## config.mk

```make
export PLATFORM = asap7
export DESIGN_NAME = var_access_unit
export DESIGN_NICKNAME = d
export VERILOG_FILES = /design/src/rtl/var_access_unit.sv
export SDC_FILE = /design/constraint.sdc
export NUM_CORES = 1
export LEC_CHECK = 0
export BUFFER_PORTS_ARGS = -buffer_cell BUFx4_ASAP7_75t_R
export CAP_MARGIN = 0
export CORE_AREA = 1.2 1.2 13.3 13.5
export CORNER = TC
export DETAILED_ROUTE_END_ITERATION = 7
export DIE_AREA = 0 0 14.5 14.7
export PLACE_DENSITY = 0.89
export SLEW_MARGIN = 20
export SYNTH_ARGS = -nofsm -noshare
export SYNTH_HDL_FRONTEND = slang
export SYNTH_SLANG_ARGS = --single-unit
```

## constraint.sdc

```tcl
# times in ps, capacitances in fF
create_clock -name clk -period 420 [get_ports clk]
set_input_delay 21 -clock clk [delete_from_list [all_inputs] [get_ports clk]]
set_output_delay 21 -clock clk [all_outputs]
set_load 5 [all_outputs]
```

## src/rtl/var_access_unit.sv

```systemverilog
// var_access_unit
//   Decodes a variable number into a frame-pointer relative (local) or
//   global-pointer relative (global) byte address. It then reads or writes
//   one full DATA_W-bit word over a byte-wide memory port. Words are stored
//   big-endian: the most significant byte is at the lowest address.
//   The unit takes one request at a time.
//
// Ports
//   clk, rst      clock, synchronous active-high reset
//   FP, GP        frame / global pointer, sampled when a request is accepted
//   req_valid     request present
//   req_ready     unit idle and able to accept
//   req_write     1 = write, 0 = read
//   req_var       variable number
//   req_wdata     write word
//   rsp_valid     one-cycle response pulse
//   rsp_data      read word (0 for writes and errors), held between pulses
//   rsp_err       illegal variable number, qualified by rsp_valid
//   mem_addr      byte address (holds its value between strobes)
//   mem_rd        read strobe; the byte returns on mem_rdata one cycle later
//   mem_wr        write strobe
//   mem_wdata     write byte (holds its value between strobes)
//   mem_rdata     read byte
module var_access_unit #(
   parameter int ADDR_W      = 16,
   parameter int DATA_W      = 16,
   parameter int N_LOCALS    = 15,
   parameter int GLOBAL_BASE = 16
) (
   input  logic              clk,
   input  logic              rst,
   input  logic [ADDR_W-1:0] FP,
   input  logic [ADDR_W-1:0] GP,
   input  logic              req_valid,
   output logic              req_ready,
   input  logic              req_write,
   input  logic [7:0]        req_var,
   input  logic [DATA_W-1:0] req_wdata,
   output logic              rsp_valid,
   output logic [DATA_W-1:0] rsp_data,
   output logic              rsp_err,
   output logic [ADDR_W-1:0] mem_addr,
   output logic              mem_rd,
   output logic              mem_wr,
   output logic [7:0]        mem_wdata,
   input  logic [7:0]        mem_rdata
);

   localparam int                WB        = DATA_W / 8;
   localparam int                CW        = (WB > 1) ? $clog2(WB) : 1;
   localparam logic [CW-1:0]     LAST_BYTE = CW'(WB - 1);
   localparam logic [7:0]        NL_V      = 8'(N_LOCALS);
   localparam logic [7:0]        GB_V      = 8'(GLOBAL_BASE);
   localparam logic [ADDR_W-1:0] WB_A      = ADDR_W'(WB);

   typedef enum logic [1:0] {
      IDLE,
      ERR,
      ACCESS,
      RLAST
   } state_e;

   state_e            state_q;
   logic              write_q;
   logic [CW-1:0]     cnt_q;
   logic [DATA_W-1:0] wbuf_q;
   logic [DATA_W-1:0] rbuf_q;

   logic              ready_q;
   logic              rsp_valid_q;
   logic              rsp_err_q;
   logic [DATA_W-1:0] rsp_data_q;
   logic [ADDR_W-1:0] mem_addr_q;
   logic              mem_rd_q;
   logic              mem_wr_q;
   logic [7:0]        mem_wdata_q;

   // Decode of the request as currently presented
   logic              legal_d;
   logic [ADDR_W-1:0] base_d;
   // Read buffer with the byte on mem_rdata appended as the least significant byte
   logic [DATA_W-1:0] rbuf_d;
   logic [CW-1:0]     cnt_d;

   always_comb begin
      legal_d = 1'b0;
      base_d  = '0;
      if ((req_var != 8'd0) && (req_var <= NL_V)) begin
         legal_d = 1'b1;
         base_d  = FP + WB_A * ADDR_W'(req_var - 8'd1);
      end else if (req_var >= GB_V) begin
         legal_d = 1'b1;
         base_d  = GP + WB_A * ADDR_W'(req_var - GB_V);
      end
   end

   always_comb begin
      rbuf_d = (rbuf_q << 8) | DATA_W'(mem_rdata);
      cnt_d  = cnt_q + 1'b1;
   end

   // Only the decoded start address is kept at accept. Every later byte
   // address is derived from it, so FP/GP changes after accept have no effect.
   always_ff @(posedge clk) begin
      if (rst) begin
         state_q     <= IDLE;
         write_q     <= 1'b0;
         cnt_q       <= '0;
         wbuf_q      <= '0;
         rbuf_q      <= '0;
         ready_q     <= 1'b1;
         rsp_valid_q <= 1'b0;
         rsp_err_q   <= 1'b0;
         rsp_data_q  <= '0;
         mem_addr_q  <= '0;
         mem_rd_q    <= 1'b0;
         mem_wr_q    <= 1'b0;
         mem_wdata_q <= '0;
      end else begin
         rsp_valid_q <= 1'b0;
         rsp_err_q   <= 1'b0;

         case (state_q)
            IDLE: begin
               if (req_valid && ready_q) begin
                  ready_q <= 1'b0;
                  write_q <= req_write;
                  if (!legal_d) begin
                     state_q     <= ERR;
                     rsp_valid_q <= 1'b1;
                     rsp_err_q   <= 1'b1;
                     rsp_data_q  <= '0;
                  end else begin
                     state_q    <= ACCESS;
                     cnt_q      <= '0;
                     mem_addr_q <= base_d;
                     mem_rd_q   <= ~req_write;
                     mem_wr_q   <= req_write;
                     wbuf_q     <= req_wdata << 8;
                     if (req_write) begin
                        mem_wdata_q <= req_wdata[DATA_W-1 -: 8];
                        // A single-byte write responds in its only byte cycle
                        if (WB == 1) begin
                           rsp_valid_q <= 1'b1;
                           rsp_data_q  <= '0;
                        end
                     end
                  end
               end
            end

            ERR: begin
               state_q <= IDLE;
               ready_q <= 1'b1;
            end

            ACCESS: begin
               // Read data lags its strobe by one cycle: the byte for strobe
               // cnt_q-1 is on mem_rdata now.
               if (!write_q && (cnt_q != '0)) begin
                  rbuf_q <= rbuf_d;
               end
               if (cnt_q == LAST_BYTE) begin
                  mem_rd_q <= 1'b0;
                  mem_wr_q <= 1'b0;
                  if (write_q) begin
                     state_q <= IDLE;
                     ready_q <= 1'b1;
                  end else begin
                     state_q <= RLAST;
                  end
               end else begin
                  cnt_q      <= cnt_d;
                  mem_addr_q <= mem_addr_q + 1'b1;
                  if (write_q) begin
                     mem_wdata_q <= wbuf_q[DATA_W-1 -: 8];
                     wbuf_q      <= wbuf_q << 8;
                     // The response rides on the final write byte cycle
                     if (cnt_d == LAST_BYTE) begin
                        rsp_valid_q <= 1'b1;
                        rsp_data_q  <= '0;
                     end
                  end
               end
            end

            RLAST: begin
               // First cycle captures the final byte and raises the response;
               // the second cycle (response visible) returns to IDLE so that
               // req_ready rises only after the pulse.
               if (!rsp_valid_q) begin
                  rsp_valid_q <= 1'b1;
                  rsp_data_q  <= rbuf_d;
                  rbuf_q      <= rbuf_d;
               end else begin
                  state_q <= IDLE;
                  ready_q <= 1'b1;
               end
            end

            default: begin
               state_q  <= IDLE;
               ready_q  <= 1'b1;
               mem_rd_q <= 1'b0;
               mem_wr_q <= 1'b0;
            end
         endcase
      end
   end

   assign req_ready = ready_q;
   assign rsp_valid = rsp_valid_q;
   assign rsp_data  = rsp_data_q;
   assign rsp_err   = rsp_err_q;
   assign mem_addr  = mem_addr_q;
   assign mem_rd    = mem_rd_q;
   assign mem_wr    = mem_wr_q;
   assign mem_wdata = mem_wdata_q;

endmodule

```

## asap7_excerpts/config.mk

```make
# From asap7/config.mk (excerpt)
# A value set with ?= is a default, which the design's own settings replace.
export DONT_USE_CELLS          = *x1p*_ASAP7* *xp*_ASAP7*
export DONT_USE_CELLS          += SDF* ICG*
export IO_PLACER_H             ?= M4
export IO_PLACER_V             ?= M5
export PLACE_DENSITY ?= 0.60
export MIN_ROUTING_LAYER       ?= M2
export MIN_CLK_ROUTING_LAYER   ?= M4
export MAX_ROUTING_LAYER       ?= M7
```

## asap7_excerpts/tech.lef

```lef
# From asap7/lef/asap7_tech_1x_201209.lef (excerpt)
LAYER M2
  TYPE ROUTING ;
  DIRECTION HORIZONTAL ;
  WIDTH 0.018 ;
  PITCH 0.045 0.036 ;
END M2
LAYER M3
  TYPE ROUTING ;
  DIRECTION VERTICAL ;
  PITCH 0.036 ;
  WIDTH 0.018 ;
END M3
LAYER M4
  TYPE ROUTING ;
  DIRECTION HORIZONTAL ;
  PITCH 0.048 ;
  WIDTH 0.024 ;
END M4
LAYER M5
  TYPE ROUTING ;
  DIRECTION VERTICAL ;
  PITCH 0.048 ;
  WIDTH 0.024 ;
END M5
LAYER M6
  TYPE ROUTING ;
  DIRECTION HORIZONTAL ;
  PITCH 0.064 ;
  WIDTH 0.032 ;
END M6
LAYER M7
  TYPE ROUTING ;
  DIRECTION VERTICAL ;
  PITCH 0.064 ;
  WIDTH 0.032 ;
  TYPE ROUTING ;
  DIRECTION VERTICAL ;
END M7
# From asap7/lef/asap7sc7p5t_28_R_1x_220121a.lef (excerpt)
SITE asap7sc7p5t
  CLASS CORE ;
  SIZE 0.054 BY 0.270 ;
END asap7sc7p5t
```

## asap7_excerpts/setRC.tcl

```tcl
# From asap7/setRC.tcl (excerpt)
# Resistance in kohm and capacitance in fF, per um of wire. Final timing uses extracted values instead.
set_layer_rc -layer M2 -resistance 4.62311E-02 -capacitance 1.84542E-01
set_layer_rc -layer M3 -resistance 3.63251E-02 -capacitance 1.53955E-01
set_layer_rc -layer M4 -resistance 2.03083E-02 -capacitance 1.89434E-01
set_layer_rc -layer M5 -resistance 1.93005E-02 -capacitance 1.71593E-01
set_layer_rc -layer M6 -resistance 1.18619E-02 -capacitance 1.76146E-01
set_layer_rc -layer M7 -resistance 1.25311E-02 -capacitance 1.47030E-01
set_wire_rc -signal -resistance 3.23151E-02 -capacitance 1.73323E-01
set_wire_rc -clock -resistance 5.13971E-02 -capacitance 1.44549E-01
```

## asap7_excerpts/cells.lib

```liberty
/* Excerpt of the cell library that the flow read, with its values unchanged. Cells: for some kinds
   of gate, the type with the most total area after synthesis (run 1). Some cells of the worst setup
   path after layout (run 1) are included. Some of that path's arcs have their delay table, with
   only the index points near the path's slews and loads. Of an arc's conditions, only those that
   set its delay on the path are kept. The other tables are samples, cut to their first index
   points. All files have the units and conditions of the first. Other cells, attributes and tables
   are omitted. */
/* asap7/lib/NLDM/asap7sc7p5t_AO_RVT_TT_nldm_211120.lib.gz */
library (asap7sc7p5t_AO_RVT_TT_nldm_211120) {
  delay_model : table_lookup;
  capacitive_load_unit (1,ff);
  leakage_power_unit : "1pW";
  time_unit : "1ps";
  voltage_unit : "1V";
  nom_temperature : 25;
  nom_voltage : 0.7;
  operating_conditions (PVT_0P7V_25C) {
    process : 1;
    temperature : 25;
    voltage : 0.7;
  }
  lu_table_template (delay_template_7x7_x1) {
    variable_1 : input_net_transition;
    variable_2 : total_output_net_capacitance;
  }
  cell (AO21x1_ASAP7_75t_R) {
    area : 0.08748;
    pin (Y) {
      direction : output;
      function : "(A1 * A2) + (B)";
      timing () {
        related_pin : "A2";
        timing_sense : positive_unate;
        timing_type : combinational;
        cell_fall (delay_template_7x7_x1) {
          index_1 ("10, 20");
          index_2 ("0.72, 1.44");
          values ( \
            "20.3209, 23.341", \
            "23.3386, 26.3504" \
          );
        }
      }
    }
    pin (A1) {
      direction : input;
      capacitance : 0.556025;
      rise_capacitance : 0.556025;
      fall_capacitance : 0.547479;
    }
    pin (A2) {
      direction : input;
      capacitance : 0.57002;
      rise_capacitance : 0.57002;
      fall_capacitance : 0.56961;
    }
    pin (B) {
      direction : input;
      capacitance : 0.570737;
      rise_capacitance : 0.56451;
      fall_capacitance : 0.570737;
    }
  }
}
/* asap7/lib/NLDM/asap7sc7p5t_INVBUF_RVT_TT_nldm_220122.lib.gz */
library (asap7sc7p5t_INVBUF_RVT_TT_nldm_211120) {
  cell (INVx1_ASAP7_75t_R) {
    area : 0.04374;
    leakage_power () {
      value : 51.1588;
    }
    pin (Y) {
      direction : output;
      function : "!A";
    }
    pin (A) {
      direction : input;
      capacitance : 0.619928;
      rise_capacitance : 0.619928;
      fall_capacitance : 0.619647;
    }
  }
}
/* asap7/lib/NLDM/asap7sc7p5t_OA_RVT_TT_nldm_211120.lib.gz */
library (asap7sc7p5t_OA_RVT_TT_nldm_211120) {
  lu_table_template (delay_template_7x7_x1) {
    variable_1 : input_net_transition;
    variable_2 : total_output_net_capacitance;
  }
  power_lut_template (power_template_7x7_x1) {
    variable_1 : input_transition_time;
    variable_2 : total_output_net_capacitance;
  }
  cell (OA211x2_ASAP7_75t_R) {
    area : 0.11664;
    leakage_power () {
      value : 158.446;
    }
    pin (Y) {
      direction : output;
      function : "(A1 * B * C) + (A2 * B * C)";
      timing () {
        related_pin : "B";
        timing_sense : positive_unate;
        timing_type : combinational;
        when : "(A1 * !A2 * C)";
        cell_rise (delay_template_7x7_x1) {
          index_1 ("10, 20");
          index_2 ("1.44, 2.88");
          values ( \
            "28.1596, 32.3016", \
            "30.5514, 34.6914" \
          );
        }
      }
      internal_power () {
        related_pin : "C";
        when : "(!A1 * A2 * B)";
        rise_power (power_template_7x7_x1) {
          index_1 ("5, 10");
          index_2 ("1.44, 2.88");
          values ( \
            "0.182451, 0.188444", \
            "0.18054, 0.186668" \
          );
        }
      }
    }
    pin (A1) {
      direction : input;
      capacitance : 0.488092;
      rise_capacitance : 0.483123;
      fall_capacitance : 0.488092;
    }
    pin (A2) {
      direction : input;
      capacitance : 0.516908;
      rise_capacitance : 0.516651;
      fall_capacitance : 0.516908;
    }
    pin (B) {
      direction : input;
      capacitance : 0.393812;
      rise_capacitance : 0.393812;
      fall_capacitance : 0.387549;
    }
    pin (C) {
      direction : input;
      capacitance : 0.404454;
      rise_capacitance : 0.404454;
      fall_capacitance : 0.395856;
    }
  }
  cell (OA31x2_ASAP7_75t_R) {
    area : 0.2187;
    pin (Y) {
      direction : output;
      function : "(A1 * B1) + (A2 * B1) + (A3 * B1)";
      timing () {
        related_pin : "B1";
        timing_sense : positive_unate;
        timing_type : combinational;
        when : "(A1 * !A2 * !A3)";
        cell_rise (delay_template_7x7_x1) {
          index_1 ("10, 20");
          index_2 ("1.44, 2.88");
          values ( \
            "29.2704, 33.29", \
            "31.6388, 35.6605" \
          );
        }
      }
    }
    pin (A1) {
      direction : input;
      capacitance : 0.881756;
      rise_capacitance : 0.865563;
      fall_capacitance : 0.881756;
    }
    pin (A2) {
      direction : input;
      capacitance : 0.886317;
      rise_capacitance : 0.871746;
      fall_capacitance : 0.886317;
    }
    pin (A3) {
      direction : input;
      capacitance : 1.06364;
      rise_capacitance : 1.06364;
      fall_capacitance : 1.06217;
    }
    pin (B1) {
      direction : input;
      capacitance : 0.5018;
      rise_capacitance : 0.5018;
      fall_capacitance : 0.494049;
    }
  }
}
/* asap7/lib/NLDM/asap7sc7p5t_SEQ_RVT_TT_nldm_220123.lib */
library (asap7sc7p5t_SEQ_RVT_TT_nldm_220123) {
  lu_table_template (delay_template_7x7) {
    variable_1 : input_net_transition;
    variable_2 : total_output_net_capacitance;
  }
  power_lut_template (passive_power_template_7x1) {
    variable_1 : input_transition_time;
  }
  cell (DFFHQNx1_ASAP7_75t_R) {
    area : 0.2916;
    leakage_power () {
      value : 229.737;
    }
    pin (QN) {
      direction : output;
      function : "IQN";
      timing () {
        related_pin : "CLK";
        timing_sense : non_unate;
        timing_type : rising_edge;
        cell_fall (delay_template_7x7) {
          index_1 ("20, 40");
          index_2 ("0.72, 1.44, 2.88");
          values ( \
            "50.4067, 55.6394, 63.9543", \
            "56.0443, 61.2689, 69.5821" \
          );
        }
      }
    }
    pin (CLK) {
      direction : input;
      capacitance : 0.474736;
      rise_capacitance : 0.474467;
      fall_capacitance : 0.474736;
      internal_power () {
        when : "(!D * !QN)";
        fall_power (passive_power_template_7x1) {
          index_1 ("5, 10, 20");
          values ( \
            "0.573837, 0.570405, 0.564506" \
          );
        }
      }
    }
    pin (D) {
      direction : input;
      capacitance : 0.558822;
      rise_capacitance : 0.558822;
      fall_capacitance : 0.555706;
    }
    ff (IQN,IQNN) {
      clocked_on : "CLK";
      next_state : "!D";
    }
  }
}
/* asap7/lib/NLDM/asap7sc7p5t_SIMPLE_RVT_TT_nldm_211120.lib.gz */
library (asap7sc7p5t_SIMPLE_RVT_TT_nldm_211120) {
  lu_table_template (delay_template_7x7_x1) {
    variable_1 : input_net_transition;
    variable_2 : total_output_net_capacitance;
  }
  cell (NAND2x1_ASAP7_75t_R) {
    area : 0.08748;
    pin (Y) {
      direction : output;
      function : "(!A) + (!B)";
      timing () {
        related_pin : "B";
        timing_sense : negative_unate;
        timing_type : combinational;
        cell_rise (delay_template_7x7_x1) {
          index_1 ("10, 20");
          index_2 ("0.72, 1.44");
          values ( \
            "10.162, 13.1686", \
            "13.3084, 16.7799" \
          );
        }
      }
    }
    pin (A) {
      direction : input;
      capacitance : 0.990183;
      rise_capacitance : 0.990183;
      fall_capacitance : 0.953971;
    }
    pin (B) {
      direction : input;
      capacitance : 0.990331;
      rise_capacitance : 0.988843;
      fall_capacitance : 0.990331;
    }
  }
  cell (OR5x1_ASAP7_75t_R) {
    area : 0.11664;
    pin (Y) {
      direction : output;
      function : "(A) + (B) + (C) + (D) + (E)";
      timing () {
        related_pin : "E";
        timing_sense : positive_unate;
        timing_type : combinational;
        cell_fall (delay_template_7x7_x1) {
          index_1 ("20, 40, 80");
          index_2 ("0.72, 1.44, 2.88, 5.76");
          values ( \
            "48.4148, 52.9409, 60.2208, 72.0801", \
            "51.6454, 56.1852, 63.4548, 75.3126", \
            "56.4926, 61.1164, 68.4875, 80.4544" \
          );
        }
      }
    }
    pin (A) {
      direction : input;
      capacitance : 0.516661;
      rise_capacitance : 0.516661;
      fall_capacitance : 0.515297;
    }
    pin (B) {
      direction : input;
      capacitance : 0.469667;
      rise_capacitance : 0.458156;
      fall_capacitance : 0.469667;
    }
    pin (C) {
      direction : input;
      capacitance : 0.468006;
      rise_capacitance : 0.456165;
      fall_capacitance : 0.468006;
    }
    pin (D) {
      direction : input;
      capacitance : 0.468636;
      rise_capacitance : 0.457041;
      fall_capacitance : 0.468636;
    }
    pin (E) {
      direction : input;
      capacitance : 0.505944;
      rise_capacitance : 0.493509;
      fall_capacitance : 0.505944;
    }
  }
  cell (XNOR2x2_ASAP7_75t_R) {
    area : 0.16038;
    leakage_power () {
      value : 236.537;
    }
    pin (Y) {
      direction : output;
      function : "(A * B) + (!A * !B)";
    }
    pin (A) {
      direction : input;
      capacitance : 0.972655;
      rise_capacitance : 0.968393;
      fall_capacitance : 0.972655;
    }
    pin (B) {
      direction : input;
      capacitance : 0.940348;
      rise_capacitance : 0.940348;
      fall_capacitance : 0.83577;
    }
  }
}
```

Use of the excerpt's cells after synthesis (run 1)
{"lib_cell": "DFFHQNx1", "count": 65, "total_area_um2": 18.954}
{"lib_cell": "OA211x2", "count": 39, "total_area_um2": 4.549}
{"lib_cell": "XNOR2x2", "count": 27, "total_area_um2": 4.330}
{"lib_cell": "INVx1", "count": 89, "total_area_um2": 3.893}
{"lib_cell": "NAND2x1", "count": 37, "total_area_um2": 3.237}
{"lib_cell": "AO21x1", "count": 35, "total_area_um2": 3.062}
{"lib_cell": "OA31x2", "count": 8, "total_area_um2": 1.750}
{"lib_cell": "OR5x1", "count": 4, "total_area_um2": 0.467}
{"lib_cell": "types not in the excerpt (27)", "count": 294, "total_area_um2": 32.543}
{"lib_cell": "total", "count": 598, "total_area_um2": 72.783}

Slew, load and delay along the final worst setup path (run 1)
With extracted wires. A load is pins plus wire; the timer also models wire resistance, so a delay can differ from the table's value at that load.
{"block": "layout_launch", "path_kind": "register to register", "launch_clk_at_ps": 62.2}
{"lib_cell": "DFFHQNx1", "arc": "CLK to QN", "edges": "rise to fall", "input_wire_delay_ps": 0.0, "input_slew_ps": 21.5, "fanout": 3, "load_cap_fF": 2.86, "cell_delay_ps": 64.2, "t_out_ps": 126.3}
{"lib_cell": "OR5x1", "arc": "E to Y", "edges": "fall to fall", "input_wire_delay_ps": 0.1, "input_slew_ps": 35.1, "fanout": 5, "load_cap_fF": 3.90, "cell_delay_ps": 66.5, "t_out_ps": 192.9}
{"lib_cell": "OR5x1", "arc": "E to Y", "edges": "fall to fall", "input_wire_delay_ps": 0.8, "input_slew_ps": 40.5, "fanout": 2, "load_cap_fF": 1.74, "cell_delay_ps": 57.7, "t_out_ps": 251.4}
{"lib_cell": "OR5x1", "arc": "E to Y", "edges": "fall to fall", "input_wire_delay_ps": 0.3, "input_slew_ps": 24.2, "fanout": 2, "load_cap_fF": 1.41, "cell_delay_ps": 53.3, "t_out_ps": 305.0}
{"lib_cell": "OR3x1", "arc": "C to Y", "edges": "fall to fall", "input_wire_delay_ps": 0.2, "input_slew_ps": 21.5, "fanout": 2, "load_cap_fF": 1.23, "cell_delay_ps": 34.0, "t_out_ps": 339.1}
{"lib_cell": "AO21x1", "arc": "A2 to Y", "edges": "fall to fall", "input_wire_delay_ps": 0.1, "input_slew_ps": 16.0, "fanout": 1, "load_cap_fF": 1.35, "cell_delay_ps": 24.7, "t_out_ps": 363.9}
{"lib_cell": "NAND2x1", "arc": "B to Y", "edges": "fall to rise", "input_wire_delay_ps": 0.2, "input_slew_ps": 15.8, "fanout": 1, "load_cap_fF": 0.60, "cell_delay_ps": 11.4, "t_out_ps": 375.5}
{"lib_cell": "OA211x2", "arc": "B to Y", "edges": "rise to rise", "input_wire_delay_ps": 0.1, "input_slew_ps": 17.8, "fanout": 1, "load_cap_fF": 0.69, "cell_delay_ps": 27.9, "t_out_ps": 403.4}
{"lib_cell": "OA31x2", "arc": "B1 to Y", "edges": "rise to rise", "input_wire_delay_ps": 0.1, "input_slew_ps": 12.9, "fanout": 1, "load_cap_fF": 0.61, "cell_delay_ps": 27.6, "t_out_ps": 431.1}
{"block": "layout_capture", "t_arrival_ps": 431.2, "t_required_ps": 469.6, "slack_ps": 38.4}

==> out/qor.csv, run 1 <==
stage,metric,value,unit
worst_setup_path,Reg2Reg Setup Slack,38,ps
worst_setup_path,Worst R2R Path Depth,8,
detailed_routing,WL M3,808,um
worst_setup_path,crit path DAT,431,ps
floorplan,# rows,45,
min_path,Hold WC Path Type,in2reg,
clock_tree,CTS Root Cell,BUFx4,
clock_tree,CTS tree,done,
logic_synthesis,syn_nets,671,
detailed_routing,DR iter-0 viols,171,
floorplan,die height,14.7,um
worst_setup_path,crit-path max FO,5,
clock_tree,Clock Tree Buf Depth,2,
grt,first-pass GRT wire length,2590,um
grt,largest net degree at the start of global routing,25,
timing,max_slew headroom,0.585,
timing,minimum clock period,382,ps
flow_run,Max Cap Viol,0,
clock_tree,clk slew on worst S/H paths,22,ps
detailed_routing,M2 wire length,576,um
power_and_ir_drop,Pwr Total,1.04,mW
finish,Layout area overhead,21.3,%
logic_synthesis,"count leader, synth",INVx1,
grt,number of global-route vias before repair,5639,
worst_setup_path,WP data required,470,ps
timing,fin crit share,0.909,
clock_tree,clock sink count,65,
timing,Max Clock Skew,3.76,ps
grt,GR Overflow Total,0,
worst_setup_path,crit start category,register,
clock_tree,Post-CTS Setup Repair Bufs,0,
logic_synthesis,synthesized area,72.8,um^2
logic_synthesis,cell taking the most area after synthesis,DFFHQNx1,
floorplan,initial core utilization,0.497,
logic_synthesis,Ys Warns,1,
placed_design,Placer Congestion,0.543,
detailed_routing,Pre-antenna DRT Iters,4,
logic_synthesis,number of synthesized register bits,65,
placed_design,IO Port Bufs,112,
placed_design,dpl cells,778,
worst_setup_path,crit path launch,mem_addr[4]$_SDFFE_PP0P_,
detailed_routing,Vias,5839,
floorplan,Die X-Extent,14.5,um
detailed_routing,DRT Wirelength,1600,um
timing,Worst-Margin Slew,133,ps
floorplan,Core Footprint,146,um^2
power_and_ir_drop,PwrDens,11800,nW/um^2
detailed_routing,DR vias/cell,7.22,
logic_synthesis,"Seq/Total Area, Yosys",0.260,
finish,Antenna Cells,0,
clock_tree,Clock Latency Late Sink,62,ps
timing,RSZ-0062 raised after global routing,no,
run_status,outcome,finished clean,
worst_setup_path,Reg2Reg Capture Point,mem_addr[15]$_SDFFE_PP0P_,
logic_synthesis,top_reg_cell synth,DFFHQNx1,
detailed_routing,routed wl M4,150,um
worst_setup_path,Setup CP Type,reg2reg,
timing,"Hold Violations, Final",0,
logic_synthesis,synth unique cells,35,
detailed_routing,Post-DRT Antenna Nets,0,
power_and_ir_drop,Max VDD drop,3.64,mV
finish,Final nets,787,
min_path,WHS Path Cells,4,
detailed_routing,# DRC,0,
finish,area of the multi-input gates,47.2,um^2
logic_synthesis,Avg Inst Size Synth,0.122,um^2
timing,Final setup viols,0,
placed_design,hpwl dp,1290,um
finish,Non-Filler Instances,809,
worst_setup_path,Setup crit end kind,register,
logic_synthesis,"top cells by area, synth","DFFHQNx1 26%, OA211x2 6.3%, XNOR2x2 5.9%",
logic_synthesis,ys async rst share,0,
logic_synthesis,"top cells by count, synth","89 x INVx1, 65 x DFFHQNx1, 39 x OA211x2",
finish,fraction of layout instances using a drive strength above 1,0.449,
clock_tree,cts bufs inserted,9,
finish,# fillers,743,
logic_synthesis,Cells after Synth,598,
timing,f_max,2620,MHz
min_path,hold path start,req_wdata[3],
detailed_routing,detailed-route wire length per cell,1.97,um
clock_tree,depth of the CTS H-tree,3,
timing,final count of pins violating max slew,0,
power_and_ir_drop,Leakage Power,76.0,nW
worst_setup_path,crit path to,mem_addr[15]$_SDFFE_PP0P_,
finish,register area,19.0,um^2
floorplan,I/O pin count,113,
worst_setup_path,Reg2Reg Launch Point,mem_addr[4]$_SDFFE_PP0P_,
floorplan,die area,213,um^2
grt,Overall Global Routing Usage,0.0913,
logic_synthesis,Yosys top cell area share,0.260,
==> worst max-delay path, cell delays in order (launching register included) <==
cell and delay (ps):
DFFHQNx1 64, OR5x1 66, OR5x1 58, OR5x1 53, OR3x1 34, AO21x1 25, NAND2x1 11, OA211x2 28
OA31x2 28
==> routing by layer <==
metal | GRT usage | share of wire
M2 | 0.193 | 0.36
M5 | 0.0269 | 0.037
M4 | 0.0260 | 0.094
M6 | 0 | 0
M7 | 0 | 0
M3 | 0.194 | 0.51
==> timing repair <==
action | in CTS | in global routing
hold buffers | 12 | 3
endpoints found under the hold margin | 30 | 3
gates resized for setup | 0 | 0
==> state kept, by name, summed over array words and instances (netlist names) <==
name,flops
req_ready,1
rbuf_q,8
rsp_err,1
state_q,2
mem_wr,1
wbuf_q,8
mem_rd,1
mem_wdata,8
rsp_valid,1
mem_addr,16
rsp_data,16
cnt_q,1
write_q,1
==> report_power, final <==
group / switching, mW / internal [mW] / total, mW
Clock: 0.0676 / 0.0682 / 0.136
Combinational: 0.304 / 0.277 / 0.581
Sequential: 0.0445 / 0.277 / 0.322
Total: 0.416 / 0.623 / 1.04
==> worst min-delay path by stage <==
stage	endpoint	slack [ps]
final	wbuf_q[11]$_SDFFE_PP0P_	3
after floorplan	rsp_data[0]$_SDFFE_PP0P_	30
after global routing	rsp_data[4]$_SDFFE_PP0P_	0.2
after detailed placement	rsp_data[12]$_SDFFE_PP0P_	53
after global placement	rsp_data[12]$_SDFFE_PP0P_	53
after CTS	wbuf_q[8]$_SDFFE_PP0P_	0.02
==> cell usage in the layout, fill, tap and decap left out, types with 19 or more instances in the layout <==
cell type,instances
BUFx4,121
INVx1,89
DFFHQNx1,65
OA211x2,39
NAND2x1,37
AO21x1,35
XNOR2x2,27
OA21x2,26
AND2x2,26
AND3x1,22
OR3x1,21
OAI22x1,20
OR2x2,19
==> layout make-up <==
class,count,share of cell area
flip-flops and latches,65,0.215
multi-input cells,407,0.535
well taps,90,0.0297
repair buffers,142,0.157
inverters,89,0.0441
clock inverters,3,0.00281
clock buffers,13,0.0172
==> stage by stage <==
stage	util	setup TNS (ps)	instance area, um^2	setup slack (ps)	hold WS, ps
3_5_place_dp	0.584	-1.43	85.4	-1.43	53.0
3_3_place_gp	0.584	0	85.4	7.44	52.9
5_1_grt	0.603	0	88.3	32.6	0.209
2_1_floorplan	-	0	72.8	4.11	30.1
4_1_cts	0.602	0	88.0	38.8	0.0171
6_report	0.603	0	88.3	38.4	3.15
==> cell families (layout without fill, tap and decap cells) <==
| family | Yosys count | count (layout) | share of synthesized area |
|---|---|---|---|
| AND/OR/NAND/NOR | 159 | 159 | 0.197 |
| XOR/XNOR | 36 | 36 | 0.0795 |
| adder cells (fa/ha/maj) | 12 | 12 | 0.0266 |
| flip-flops | 65 | 65 | 0.260 |
| buffers and inverters | 126 | 247 | 0.0913 |
| AO/OA/AOI/OAI | 200 | 200 | 0.345 |
No activity file was read; power rests on OpenSTA's default activity.
==> inputs of run 2 (changes only) <==
--- a/config.mk
+++ b/config.mk
@@ -12,5 +12,7 @@
 export DETAILED_ROUTE_END_ITERATION = 7
 export DIE_AREA = 0 0 14.5 14.7
+export GPL_TIMING_DRIVEN = 0
 export PLACE_DENSITY = 0.89
+export SKIP_LAST_GASP = 1
 export SLEW_MARGIN = 20
 export SYNTH_ARGS = -nofsm -noshare
==> constraint.sdc (replaced) <==
# times in ps, capacitances in fF
create_clock -name clk -period 420 [get_ports clk]
set_input_delay 126 -clock clk [delete_from_list [all_inputs] [get_ports clk]]
set_output_delay 126 -clock clk [all_outputs]
set_load 5 [all_outputs]
==> run 2 against run 1 <==
Net effect:
- the flow now finishes with violations (setup timing)
- fmax decreased by 13%
- flip-flop and latch count unchanged
- total power increased by 3.2%
- largest power group unchanged
- wire length increased by 3.3%
- setup slack got worse by 58 ps
- cell count increased by 1.2%
- critical path type is now in2reg
- clock skew increased by 0.064 ps
- highest routed layer unchanged
- first-iteration DRC count decreased by 2.9%
==> out/qor.csv, run 2 (synthesis results as in run 1) <==
stage,metric,value,unit,change
power_and_ir_drop,PwrDens,11900,nW/um^2,+1.2%
placed_design,Placer Congestion,0.524,,-3.4%
clock_tree,clock sink count,65,,unchanged
clock_tree,cts bufs inserted,9,,unchanged
timing,"Hold Violations, Final",0,,unchanged
finish,Final nets,798,,+1.4%
timing,fin crit share,1.05,,+0.138
finish,"leading cell type in the layout, fill and taps excluded",BUFx4,,
clock_tree,depth of the CTS H-tree,3,,unchanged
worst_setup_path,crit-path max FO,5,,unchanged
placed_design,hpwl dp,1330,um,+2.8%
floorplan,Core Footprint,146,um^2,unchanged
timing,RSZ-0062 raised after global routing,yes,,
detailed_routing,DR iter-0 viols,166,,-2.9%
detailed_routing,Vias,5866,,+0.46%
worst_setup_path,"slowest stage delay, CP",36,ps,-31 ps
floorplan,Die X-Extent,14.5,um,unchanged
worst_setup_path,crit path DAT,496,ps,+65 ps
detailed_routing,DR vias/cell,7.16,,-0.76%
worst_setup_path,slowest cell on the critical path,OA211x2,,
run_status,failing checks,setup timing,,
power_and_ir_drop,internal power,647,uW,+4.0%
grt,first-pass GRT wire length,2580,um,about the same
finish,fraction of layout instances using a drive strength above 1,0.464,,+0.0144
power_and_ir_drop,Clock power frac,0.141,,+0.010
clock_tree,Clock Tree Buf Depth,2,,unchanged
timing,Worst-Margin Slew,84.4,ps,-48.3 ps
clock_tree,CTS Root Cell,BUFx4,,
worst_setup_path,CP Cell Sequence,BUFx12f > NAND2x2 > FAx1 > MAJx2 > MAJx2 > FAx1 > INVx1 > OAI22x1 > AO21x1 > AO32x1 > AOI211x1 > XOR2x2 > AO221x1 > OA211x2,,
timing,Final setup viols,5,,+5
timing,Final WS setup,-19.5,ps,-57.9 ps
timing,final count of pins violating max slew,0,,unchanged
flow_run,Max Cap Viol,0,,unchanged
clock_tree,Clock Latency Late Sink,63,ps,about the same
finish,Layout area overhead,23.7,%,
floorplan,# rows,45,,unchanged
finish,Antenna Cells,0,,unchanged
clock_tree,CTS tree,done,,
power_and_ir_drop,Leakage Power,78.7,nW,+3.5%
worst_setup_path,Reg2Reg Setup Slack,6,ps,-32 ps
grt,Overall Global Routing Usage,0.0928,,+0.00149
power_and_ir_drop,Pwr Total,1.07,mW,+3.2%
timing,Max Clock Skew,3.82,ps,+0.0636 ps
timing,minimum hold slack,51.3,ps,+48.1 ps
grt,largest net degree at the start of global routing,12,,-52%
floorplan,die area,213,um^2,unchanged
run_status,outcome,"complete, but fails checks",,
power_and_ir_drop,Comb power frac,0.557,,-0.003
timing,minimum clock period,439,ps,+57.9 ps
worst_setup_path,crit start category,primary input,,
clock_tree,clk slew on worst S/H paths,23,ps,about the same
min_path,Hold WC Path Type,reg2reg,,
detailed_routing,Post-DRT Antenna Nets,0,,unchanged
detailed_routing,DRT Wirelength,1650,um,+3.3%
detailed_routing,# DRC,0,,unchanged
power_and_ir_drop,Max VDD drop,3.93,mV,+8.1%
worst_setup_path,WP data required,477,ps,+7 ps
power_and_ir_drop,Psw,424,uW,+1.9%
timing,max_slew headroom,0.736,,+0.151
timing,f_max,2280,MHz,-13%
floorplan,initial core utilization,0.497,,unchanged
grt,number of global-route vias before repair,5658,,+0.34%
detailed_routing,detailed-route wire length per cell,2.01,um,+2.0%
finish,most frequent cells in the layout,"108 x BUFx4, 87 x INVx1, 65 x DFFHQNx1",,
detailed_routing,Pre-antenna DRT Iters,4,,unchanged
grt,GR Overflow Total,0,,unchanged
floorplan,I/O pin count,113,,unchanged
floorplan,die height,14.7,um,unchanged
placed_design,IO Port Bufs,101,,-9.8%
power_and_ir_drop,Net Sw Frac,0.396,,-0.00478
power_and_ir_drop,Seq pwr share,0.301,,-0.009
worst_setup_path,Setup crit end kind,register,,
worst_setup_path,Setup CP Type,in2reg,,
timing,Fin Setup TNS,-50.6,ps,-50.6 ps
run 2: cell count changes in the layout (fill, tap and decap cells not counted), sizes merged:
cell	change
BUF	+10
run 2: final cells by class:
type	count	area, um^2
Sequential cell	65	19.0
Multi-Input combinational cell	407	47.3
Clock buffer	12	1.76
Buffer	37	3.50
Clock inverter	3	0.219
Timing Repair Buffer	116	11.7
Fill cell	738	56.3
Inverter	89	3.95
Tap cell	90	2.62
run 2: power by group through the flow:
stage,registers [mW],clock network (mW),logic [mW]
2_1_floorplan,0.323,0,0.467
3_5_place_dp,0.330,0,0.589
6_report,0.323,0.151,0.597
4_1_cts,0.322,0.152,0.595
3_3_place_gp,0.328,0,0.581
5_1_grt,0.325,0.158,0.621
run 2: through the flow:
stage                      util  std cells  setup slack, ps  cell area (um^2)
after floorplan               -        598            -82.0              73.7
after global placement    0.592        789             -117              86.6
after CTS                 0.612        813            -13.2              89.5
final                     0.615        819            -19.5              90.0
after detailed placement  0.592        789             -122              86.6
after global routing      0.615        819            -26.7              90.0
run 2: final timing paths:
path                                                from                         to  cells past startpoint
worst min register to register    rbuf_q[0]$_SDFFE_PP0P_   rsp_data[8]$_SDFFE_PP0P_                      1
worst max-delay path                          req_var[0]  mem_addr[12]$_SDFFE_PP0P_                     14
worst min-delay path              rbuf_q[0]$_SDFFE_PP0P_   rsp_data[8]$_SDFFE_PP0P_                      1
worst max register to register  mem_addr[3]$_SDFFE_PP0P_  mem_addr[15]$_SDFFE_PP0P_                      8
run 2: what timing repair did:
action | CTS | global route
endpoints found under the setup margin | 5 | 6
pin swaps | 20 | 19
hold endpoints to repair | 0 | 0
setup buffers | 9 | 6
hold buffers | 0 | 0
resized for setup | 5 | 0
run 2: worst max-delay path, delay by kind of cell:
kind / cells / cell delay, ps
AO/OA/AOI/OAI: 6 / 169
adder cells (fa/ha/maj): 4 / 116
buffers and inverters: 2 / 36
XOR/XNOR: 1 / 35
AND/OR/NAND/NOR: 1 / 12
run 2: routing by layer:
metal / global-route usage / part of all wire / vias to the layer above / wire (um)
M5: 0.0320 / 0.042 / 0 / 69
M4: 0.0261 / 0.089 / 69 / 147
M7: 0 / 0 / - / 0
M2: 0.189 / 0.36 / 3139 / 585
M6: 0 / 0 / 0 / 0
M1: - / - / 2333 / -
M3: 0.201 / 0.51 / 325 / 845
==> inputs of run 3 (changes only) <==
- BUFFER_PORTS_ARGS: -buffer_cell BUFx4_ASAP7_75t_R -> unset
- CORE_AREA: 1.2 1.2 13.3 13.5 -> 1 1 12.4 12.6
- DIE_AREA: 0 0 14.5 14.7 -> 0 0 13.4 13.6
- DONT_BUFFER_PORTS: unset -> 1
- PLACE_DENSITY: 0.89 -> 0.88
==> run 3 against run 2 <==
Net effect:
- the flow still finishes with violations (setup timing)
- utilization grew 0.78 points
- clock power up 35%
- total power down 2.1%
- via count is 6.5% lower
- register-to-register slack gained 9 ps
- first-iteration DRC count is 5.4% higher
- die area down 15%
- largest cell class unchanged
- largest power group unchanged
==> out/qor.csv, run 3 (synthesis results as in run 1) <==
stage,metric,value,unit,change
run_status,outcome,"complete, but fails checks",,
run_status,failing checks,setup timing,,
floorplan,Die X-Extent,13.4,um,-7.6%
timing,fin crit share,1.06,,+0.0135
grt,number of global-route vias before repair,5126,,-9.4%
finish,fraction of layout instances using a drive strength above 1,0.376,,-0.0873
detailed_routing,Vias,5484,,-6.5%
min_path,hold path start,rbuf_q[4]$_SDFFE_PP0P_,,
finish,Layout area overhead,10.1,%,
finish,final instance area,80.1,um^2,-11%
timing,minimum clock period,445,ps,+5.65 ps
timing,f_max,2250,MHz,-1.3%
clock_tree,clock sink count,65,,unchanged
finish,Final nets,695,,-13%
clock_tree,clk slew on worst S/H paths,23,ps,about the same
clock_tree,cts bufs inserted,9,,unchanged
floorplan,die height,13.6,um,-7.5%
clock_tree,# hold bufs at CTS,0,,unchanged
clock_tree,Clock Latency Late Sink,63,ps,about the same
power_and_ir_drop,PwrDens,13100,nW/um^2,+10%
finish,Antenna Cells,0,,unchanged
worst_setup_path,WP data required,477,ps,about the same
worst_setup_path,crit-path max FO,6,,+1
timing,Final setup viols,5,,unchanged
worst_setup_path,Setup CP Type,in2reg,,
min_path,Hold WC Path Type,reg2reg,,
worst_setup_path,crit path launch,req_var[0],,
grt,first-pass GRT wire length,2450,um,-5.2%
detailed_routing,Post-DRT Antenna Nets,0,,unchanged
power_and_ir_drop,Pwr Total,1.05,mW,-2.1%
floorplan,die area,182,um^2,-15%
detailed_routing,detailed-route wire length per cell,2.22,um,+10%
placed_design,Placer Congestion,0.561,,+7.1%
grt,GR Overflow Total,0,,unchanged
placed_design,Placement Cell Area,76.1,um^2,-12%
flow_run,Max Cap Viol,0,,unchanged
grt,Overall Global Routing Usage,0.104,,+0.0115
floorplan,I/O pin count,113,,unchanged
timing,Worst-Margin Slew,86.3,ps,+1.84 ps
grt,largest net degree at the start of global routing,13,,+1
timing,"Hold Violations, Final",0,,unchanged
power_and_ir_drop,Max VDD drop,4.25,mV,+8.1%
finish,most frequent cells in the layout,"87 x INVx1, 65 x DFFHQNx1, 39 x OA211x2",,
worst_setup_path,crit start category,primary input,,
worst_setup_path,crit path DAT,502,ps,+6 ps
detailed_routing,DRT Wirelength,1580,um,-4.3%
clock_tree,CTS Root Cell,BUFx4,,
floorplan,# rows,42,,-6.7%
floorplan,Core Footprint,129,um^2,-12%
worst_setup_path,Reg2Reg Launch Point,mem_addr[4]$_SDFFE_PP0P_,,
detailed_routing,DR iter-0 viols,175,,+5.4%
floorplan,initial core utilization,0.566,,+0.0685
clock_tree,Clock Tree Buf Depth,2,,unchanged
clock_tree,CTS tree,done,,
worst_setup_path,Setup crit end kind,register,,
placed_design,IO Port Bufs,0,,-100%
detailed_routing,DR vias/cell,7.71,,+7.7%
power_and_ir_drop,Leakage Power,64.7,nW,-18%
timing,Max Clock Skew,3.54,ps,-0.280 ps
timing,RSZ-0062 raised after global routing,yes,,
detailed_routing,Pre-antenna DRT Iters,4,,unchanged
detailed_routing,# DRC,0,,unchanged
finish,# fillers,617,,-16%
timing,final count of pins violating max slew,0,,unchanged
finish,"leading cell type in the layout, fill and taps excluded",INVx1,,
timing,max_slew headroom,0.730,,-0.00575
clock_tree,depth of the CTS H-tree,3,,unchanged
timing,Final WS setup,-25.2,ps,-5.65 ps
placed_design,hpwl dp,1260,um,-5.0%
[run 3: cell count changes in the layout (fill, tap and decap cells not counted), sizes merged]
| cell | before | now |
|---|---|---|
| INV | 92 | 91 |
| BUF | 165 | 64 |
[run 3: per-layer routing]
metal | wire, um | track usage | vias to the layer above | part of all wire
M5 | 78 | 0.0387 | 0 | 0.049
M7 | 0 | 0 | - | 0
M1 | - | - | 2128 | -
M3 | 787 | 0.219 | 338 | 0.50
M2 | 535 | 0.210 | 2954 | 0.34
M4 | 174 | 0.0400 | 64 | 0.11
M6 | 0 | 0 | 0 | 0
[run 3: worst paths after layout]
kind	end	slack [ps]	cells after the start
min	rsp_data[12]$_SDFFE_PP0P_	53	1
min reg2reg	rsp_data[12]$_SDFFE_PP0P_	53	1
max	mem_addr[12]$_SDFFE_PP0P_	-25	13
max reg2reg	mem_addr[15]$_SDFFE_PP0P_	15	8
[run 3: power by group]
group	internal, mW	switching, mW	total [mW]
logic	0.225	0.298	0.523
clock network	0.131	0.0723	0.204
registers	0.277	0.0456	0.323
total	0.633	0.416	1.05
[run 3: area by class of cell]
type,instances,area [um^2],share of cell area
multi-input combinational,407,47.3,0.591
sequential,65,19.0,0.237
inverter,89,3.94,0.0491
buffer,37,3.50,0.0437
clock buffer,14,2.64,0.0329
tap,84,2.45,0.0306
timing repair buffer,13,1.14,0.0142
clock inverter,2,0.175,0.00218
[run 3: repair_timing]
action / CTS / global route
endpoints found under the setup margin: 5 / 6
resized for setup: 1 / 0
setup buffers: 8 / 5
pin swaps: 19 / 16
[run 3: per-stage QoR]
| stage | TNS [ps] | setup slack (ps) | hold WS, ps | util | cells |
|---|---|---|---|---|---|
| 2_1_floorplan | -380 | -82.0 | 51.4 | - | 598 |
| 3_3_place_gp | -741 | -105 | 52.9 | 0.592 | 682 |
| 3_5_place_dp | -835 | -111 | 53.0 | 0.592 | 682 |
| 4_1_cts | -45.1 | -18.3 | 52.2 | 0.620 | 706 |
| 5_1_grt | -111 | -31.5 | 54.0 | 0.623 | 711 |
| 6_report | -79.5 | -25.2 | 52.9 | 0.623 | 711 |
[run 3: worst max-delay path, stage by stage]
cell and delay, ps:
BUFx12f 14, XOR2x2 35, FAx1 22, INVx1 21, FAx1 37, OR3x1 39
AND4x1 20, AOI211x1 22, OA31x2 39, OA21x2 25, XNOR2x2 34, AO221x1 29
OA211x2 36
